===== config.mk =====
export PLATFORM = asap7
export DESIGN_NAME = mem_arbiter
export DESIGN_NICKNAME = d
export VERILOG_FILES = /design/src/rtl/mem_arb_pkg.sv /design/src/rtl/rr_pick2.sv /design/src/rtl/mem_arbiter.sv
export SDC_FILE = /design/constraint.sdc
export NUM_CORES = 1
export LEC_CHECK = 0
export ABC_AREA = 1
export BUFFER_PORTS_ARGS = -buffer_cell BUFx2_ASAP7_75t_R
export CAP_MARGIN = 25
export CORE_MARGIN = 2
export CORE_UTILIZATION = 50
export CORNER = TC
export DETAILED_ROUTE_END_ITERATION = 10
export PLACE_DENSITY_LB_ADDON = 0.12
export SYNTH_ARGS = -nofsm -noshare
export SYNTH_HDL_FRONTEND = slang
export SYNTH_SLANG_ARGS = --single-unit

===== constraint.sdc =====
# times in ps, capacitances in fF
create_clock -name CLK -period 510 [get_ports CLK]
set_clock_uncertainty 20 [all_clocks]
set_input_delay 76.5 -clock CLK [delete_from_list [all_inputs] [get_ports CLK]]
set_output_delay 76.5 -clock CLK [all_outputs]
set_load 1 [all_outputs]

===== src/rtl/mem_arb_pkg.sv =====
// Shared definitions for the memory arbiter: requester indices, FSM states
// and the saturating-increment helper used by the optional statistics block.
package mem_arb_pkg;

   localparam int unsigned NUM_REQ = 3;
   localparam int unsigned REQ_LD  = 0;
   localparam int unsigned REQ_D   = 1;
   localparam int unsigned REQ_I   = 2;

   localparam int unsigned STAT_W  = 16;

   typedef enum logic {
      ARB,
      LOCKED
   } arb_state_t;

   function automatic logic [STAT_W-1:0] sat_inc(input logic [STAT_W-1:0] v);
      return (v == '1) ? v : v + 1'b1;
   endfunction

endpackage


===== src/rtl/rr_pick2.sv =====
// Two-way round-robin picker between the CPU data port (D) and the
// instruction fetch port (I); the one not served last wins a tie.
module rr_pick2 (
   input  logic elig_d,
   input  logic elig_i,
   input  logic last_was_i,
   output logic grant_d,
   output logic grant_i
);

   always_comb begin
      grant_d = 1'b0;
      grant_i = 1'b0;
      if (elig_d && elig_i) begin
         grant_d = last_was_i;
         grant_i = !last_was_i;
      end else begin
         grant_d = elig_d;
         grant_i = elig_i;
      end
   end

endmodule


===== src/rtl/mem_arbiter.sv =====
// Single-port memory arbiter: loader (with lock) > round-robin D/I.
// Optional grant/contention statistics are built when MEM_ARB_STATS_EN is defined.
module mem_arbiter
   import mem_arb_pkg::*;
#(
   parameter int unsigned ADDR_W = 10,
   parameter int unsigned DATA_W = 16
) (
   input  logic                        CLK,
   input  logic                        RST,
   input  logic [NUM_REQ-1:0]          req,
   input  logic [NUM_REQ-1:0]          we,
   input  logic [NUM_REQ*ADDR_W-1:0]   addr,
   input  logic [NUM_REQ*DATA_W-1:0]   wdata,
   input  logic                        ld_lock,
   output logic [NUM_REQ-1:0]          ack,
   output logic [NUM_REQ-1:0]          rvalid,
   output logic [DATA_W-1:0]           rdata,
   output logic                        cpu_stall,
   output logic                        mem_en,
   output logic                        mem_we,
   output logic [ADDR_W-1:0]           mem_addr,
   output logic [DATA_W-1:0]           mem_wdata,
   input  logic [DATA_W-1:0]           mem_rdata
`ifdef MEM_ARB_STATS_EN
   ,
   output logic [STAT_W-1:0]           stat_grant_ld,
   output logic [STAT_W-1:0]           stat_grant_d,
   output logic [STAT_W-1:0]           stat_grant_i,
   output logic [STAT_W-1:0]           stat_conflict
`endif
);

   arb_state_t          state;
   arb_state_t          state_nxt;
   logic                last_was_i;
   logic [NUM_REQ-1:0]  elig;
   logic [NUM_REQ-1:0]  grant;
   logic                rr_d;
   logic                rr_i;
   logic [ADDR_W-1:0]   sel_addr;
   logic [DATA_W-1:0]   sel_wdata;
   logic                sel_we;
   logic [DATA_W-1:0]   rdata_q;

   // A requester whose ack is on the bus this cycle is still showing the
   // request it was just granted for, so it sits out this arbitration.
   assign elig = req & ~ack;

   rr_pick2 u_rr_pick2 (
      .elig_d     (elig[REQ_D]),
      .elig_i     (elig[REQ_I]),
      .last_was_i (last_was_i),
      .grant_d    (rr_d),
      .grant_i    (rr_i)
   );

   always_comb begin
      grant     = '0;
      state_nxt = state;
      unique case (state)
         ARB: begin
            if (elig[REQ_LD]) begin
               grant[REQ_LD] = 1'b1;
            end else begin
               grant[REQ_D] = rr_d;
               grant[REQ_I] = rr_i;
            end
            if (ld_lock && req[REQ_LD]) state_nxt = LOCKED;
         end
         LOCKED: begin
            grant[REQ_LD] = elig[REQ_LD];
            if (!ld_lock) state_nxt = ARB;
         end
      endcase
   end

   always_comb begin
      sel_addr  = mem_addr;
      sel_wdata = mem_wdata;
      sel_we    = 1'b0;
      for (int unsigned k = 0; k < NUM_REQ; k++) begin
         if (grant[k]) begin
            sel_addr  = addr[k*ADDR_W +: ADDR_W];
            sel_wdata = wdata[k*DATA_W +: DATA_W];
            sel_we    = we[k];
         end
      end
   end

   always_ff @(posedge CLK or negedge RST) begin
      if (!RST) begin
         state      <= ARB;
         last_was_i <= 1'b1;
         ack        <= '0;
         rvalid     <= '0;
         mem_en     <= 1'b0;
         mem_we     <= 1'b0;
         mem_addr   <= '0;
         mem_wdata  <= '0;
         cpu_stall  <= 1'b0;
         rdata_q    <= '0;
      end else begin
         state     <= state_nxt;
         ack       <= grant;
         rvalid    <= ack & {NUM_REQ{~mem_we}};
         mem_en    <= |grant;
         mem_we    <= sel_we;
         mem_addr  <= sel_addr;
         mem_wdata <= sel_wdata;
         cpu_stall <= (state_nxt == LOCKED) || grant[REQ_LD];
         if (grant[REQ_D])      last_was_i <= 1'b0;
         else if (grant[REQ_I]) last_was_i <= 1'b1;
         if (|rvalid) rdata_q <= mem_rdata;
      end
   end

   // Read data arrives from the memory in the rvalid cycle itself; it is
   // passed straight through then and held afterwards.
   assign rdata = (|rvalid) ? mem_rdata : rdata_q;

`ifdef MEM_ARB_STATS_EN
   logic [NUM_REQ-1:0] losers;
   assign losers = elig & ~grant;

   always_ff @(posedge CLK or negedge RST) begin
      if (!RST) begin
         stat_grant_ld <= '0;
         stat_grant_d  <= '0;
         stat_grant_i  <= '0;
         stat_conflict <= '0;
      end else begin
         if (grant[REQ_LD]) stat_grant_ld <= sat_inc(stat_grant_ld);
         if (grant[REQ_D])  stat_grant_d  <= sat_inc(stat_grant_d);
         if (grant[REQ_I])  stat_grant_i  <= sat_inc(stat_grant_i);
         if ($countones(losers) >= 2) stat_conflict <= sat_inc(stat_conflict);
      end
   end
`endif

endmodule


==> summary.txt <==
Power and ir drop
  – Portion of total power attributed to the clock network: 15.1%
  – Power Density: 5789 nW/um2
  – Maximum resistive drop on vdd: 3150 uV
  – Switch Pwr: 0.1709 mW
  – Switching power as a share of total power: 41.07%
  – Cell internal pwr: 0.2451 mW
  – Comb power frac: 47.8%
  – Pleak: 44.00 nW
  – Part of the total power dissipated in sequential elements: 37.1%

Clocking
  – Max Buffers Root-to-Sink: 2
  – Clock transition at the register clock pins on the worst setup and hold paths after CTS: 32 ps
  – Hold-fix buffers, CTS: 0
  – Post-CTS Setup Repair Bufs: 0
  – Quantity of gates resized following cts: 0
  – TritonCTS clock tree: built
  – CTS sink cnt: 53
  – Clock latency of the later-clocked register in the worst-skew pair: 61 ps
  – CTS H-tree depth: 2
  – Clk Tree Root Cell: BUFx4_ASAP7_75t_R
  – Clock buffer count from CTS: 5

Setup path
  – Max incr delay on CP: 82 ps
  – Worst path top cell family by delay: buffers and inverters
  – Crit path arrival time: 423 ps
  – Worst Reg2Reg Path Length in Cells: 7
  – Origin of the critical flop-to-flop path: ack[0]
  – Type of element capturing the critical path: register
  – Worst setup path class: register to register
  – Crit path required time: 532 ps
  – Type of element launching the critical path: register
  – Cell breakdown of the critical path: NAND2x1 > AND2x4 > INVx1 > BUFx3 > OAI21x1 > AOI21x1 > OAI21x1
  – Setup slack of the worst register-to-register path: 109 ps
  – Number of buffer and inverter instances along the worst setup path: 2
  – Critical-path maximum fanout: 29
  – Endpoint of the lowest-slack register-to-register path: mem_addr[8]
  – Cell at the slowest stage of the critical path: DFFASRHQNx1_ASAP7_75t_R
  – Dominant cell type by count on the critical path: OAI21x1_ASAP7_75t_R

Detailed routing
  – Iteration count of the initial detailed-routing pass: 4
  – Drt wl/cell: 2.006 um
  – Total M3 wirelength after detailed routing: 650 um
  – M2 wire length: 505 um
  – Detailed Route Iter0 Violations: 85
  – Final antenna-violating net count: 0
  – Total number of vias: 4338
  – Wirelength, routed: 1.424 mm
  – Wire length on M4: 149 um
  – Vias per Instance: 6.110
  – DRC violation count after routing: 0

Timing
  – F_max: 2495 MHz
  – Relative slew slack: 45.76%
  – Worst hold slack after final layout: 6.996 ps
  – Setup repair after global routing missed its margin: no
  – Setup violators final: 0
  – Slew at the pin with the worst max-slew slack: 173.6 ps
  – Portion of the clock cycle consumed by the worst path in the final layout: 78.59%
  – Time the final worst path needs with I/O delays and setup: 400.8 ps
  – Max Transition Viols Final: 0
  – Final total negative setup slack: 0 ps
  – Number of hold violations in the final report: 0

Yosys
  – Main combinational cell family by area after synthesis: simple AND/OR/NAND/NOR gates
  – Fraction of synthesis flops using an asynchronous set or reset pin: 100.0%
  – Share of the synthesized area in the top cell type: 35.07%
  – Mean instance size in the synthesized netlist: 0.1299 um2
  – Compound-Gate Fraction of Synth Area: 20.03%
  – Most frequently used flop master after synthesis: DFFASRHQNx1_ASAP7_75t_R
  – Post-synthesis adder-cell area fraction: 0%
  – Post-synthesis share of cell area spent on and, or, nand and nor gates: 31.15%
  – Ranking of synthesized cells by instance count: INVx1_ASAP7_75t_R, NAND3x1_ASAP7_75t_R, OAI21x1_ASAP7_75t_R
  – Synth warnings: 1
  – Cell with the most instances after synthesis: INVx1_ASAP7_75t_R
  – Top cells by area in the synthesized netlist: DFFASRHQNx1_ASAP7_75t_R, NAND3x1_ASAP7_75t_R, OAI21x1_ASAP7_75t_R, INVx1_ASAP7_75t_R, NAND2x1_ASAP7_75t_R
  – Netlist area before placement: 57.29 um2
  – Sequential area share after synthesis: 35.07%
  – Xor-xnor portion of the synthesized cell area: 0%
  – Cell accounting for the most synthesized area: DFFASRHQNx1_ASAP7_75t_R
  – Yosys cell types: 19
  – Mapped Cells: 441
  – Number of register bits inferred by synthesis: 53

Run status
  – Outcome: finished clean

Floorplanning
  – Overall die height: 14.70 um
  – Top-level I/O count: 154
  – Core Rows: 39
  – Die Outline Area: 216.2 um2
  – Std-Cell Core Area: 112.0 um2
  – Initial cell density of the core: 51.14%
  – Die boundary width: 14.70 um

Worst hold path
  – Worst min-delay path category: primary input to register
  – Cell depth of the worst min-delay path: 2
  – Min-Delay Startpoint: ld_lock
  – Hold endpoint: state

Cells and area
  – NumNets Final: 734
  – Share of final-layout standard cells stronger than drive strength 1: 30.38%
  – Fill cell instance count of the final layout: 618
  – Synthesis-to-layout area growth: 25.45%
  – Antenna cells: 0
  – Post-route core utilization: 64.15%

GRT
  – Global routing usage summed across all routing layers: 7.955%
  – First-pass GRT wire length: 2.210 mm
  – Number of global-route vias before repair: 4154
  – Aggregate global routing overflow: 0
  – Largest net degree at the start of global routing: 33

Flow run
  – Max-cap violations: 0

Placement
  – Port Buffer Count: 153
  – Post-DP HPWL: 1.100 mm
  – GP Congestion: 0.5676
-- cells by family (layout without fill, tap and decap cells) --
group	after synthesis	after routing
buf+inv	149	288
simple gates	137	137
compound gates	101	101
flops	53	53
other cells	1	53
-- state kept, by name, indices dropped and copies added (netlist names) --
| signal | count |
|---|---|
| last_was_i | 1 |
| mem_en | 1 |
| rdata_q | 16 |
| mem_we | 1 |
| ack | 3 |
| mem_wdata | 16 |
| mem_addr | 10 |
| cpu_stall | 1 |
| state | 1 |
| rvalid | 3 |
-- metrics by stage --
stage	area [um2]	setup slack (ps)	total power [mW]	instances
floorplan	59.56	219.5	0.3024	493
global placement	71.11	111.9	0.3566	702
detailed placement	71.11	105.8	0.3591	702
CTS	71.86	122.6	0.4204	710
global route	71.86	93.76	0.4340	710
finish	71.86	109.2	0.4161	710
-- power groups by stage --
stage | Combinational [mW] | Sequential (mW) | Clock [mW]
finish | 0.199 | 0.154 | 0.0628
global placement | 0.199 | 0.158 | 0
global route | 0.211 | 0.155 | 0.0671
floorplan | 0.145 | 0.157 | 0
detailed placement | 0.201 | 0.158 | 0
CTS | 0.202 | 0.154 | 0.0643
-- worst reg2reg max path, stage delays in order (launching register included) --
cell and delay (ps):
DFFASRHQNx1_ASAP7_75t_R 82, NAND2x1_ASAP7_75t_R 27, AND2x4_ASAP7_75t_R 56, INVx1_ASAP7_75t_R 74, BUFx3_ASAP7_75t_R 59, OAI21x1_ASAP7_75t_R 32
AOI21x1_ASAP7_75t_R 17, OAI21x1_ASAP7_75t_R 15
-- worst max-delay path by stage --
stage	cells past startpoint	start	endpoint
2_1_floorplan	8	ack[1]	mem_addr[9]
3_3_place_gp	8	req[0]	mem_wdata[15]
5_1_grt	7	ack[0]	mem_wdata[0]
4_1_cts	7	ack[0]	mem_addr[8]
3_5_place_dp	8	req[0]	mem_addr[8]
6_report	7	ack[0]	mem_addr[8]
-- cells in the final DEF, fill, tap and decap left out, drive strengths merged, types with 2 or more instances in the layout --
cell	Yosys	final
AND2	4	4
OA21	17	17
NAND3	78	78
TIEHI	1	53
NOR2	3	3
INV	118	120
NAND2	47	47
OAI21	54	54
AO21	2	2
AND3	4	4
BUF	31	168
DFFASRHQN	53	53
AOI21	28	28
-- final cells by class --
class	instances	area [um2]	area share (%)
Clock buffer	6	0.5832	0.8115
Clock inverter	2	0.1750	0.2435
Inverter	118	5.161	7.182
Multi-Input combinational cell	238	29.32	40.80
Sequential cell	53	20.09	27.96
Tap cell	78	2.274	3.165
Tie cell	53	2.318	3.226
Timing Repair Buffer	162	11.94	16.62
-- per-layer routing --
metal / global-route usage (%) / vias up / share of wire (%)
M1: - / 1683 / -
M6: 0 / 0 / 0
M7: 0 / - / 0
M4: 3.411 / 93 / 10
M2: 16.81 / 2274 / 35
M3: 15.38 / 286 / 46
M5: 3.529 / 2 / 8.3
No activity file was read; power rests on OpenSTA's default activity.
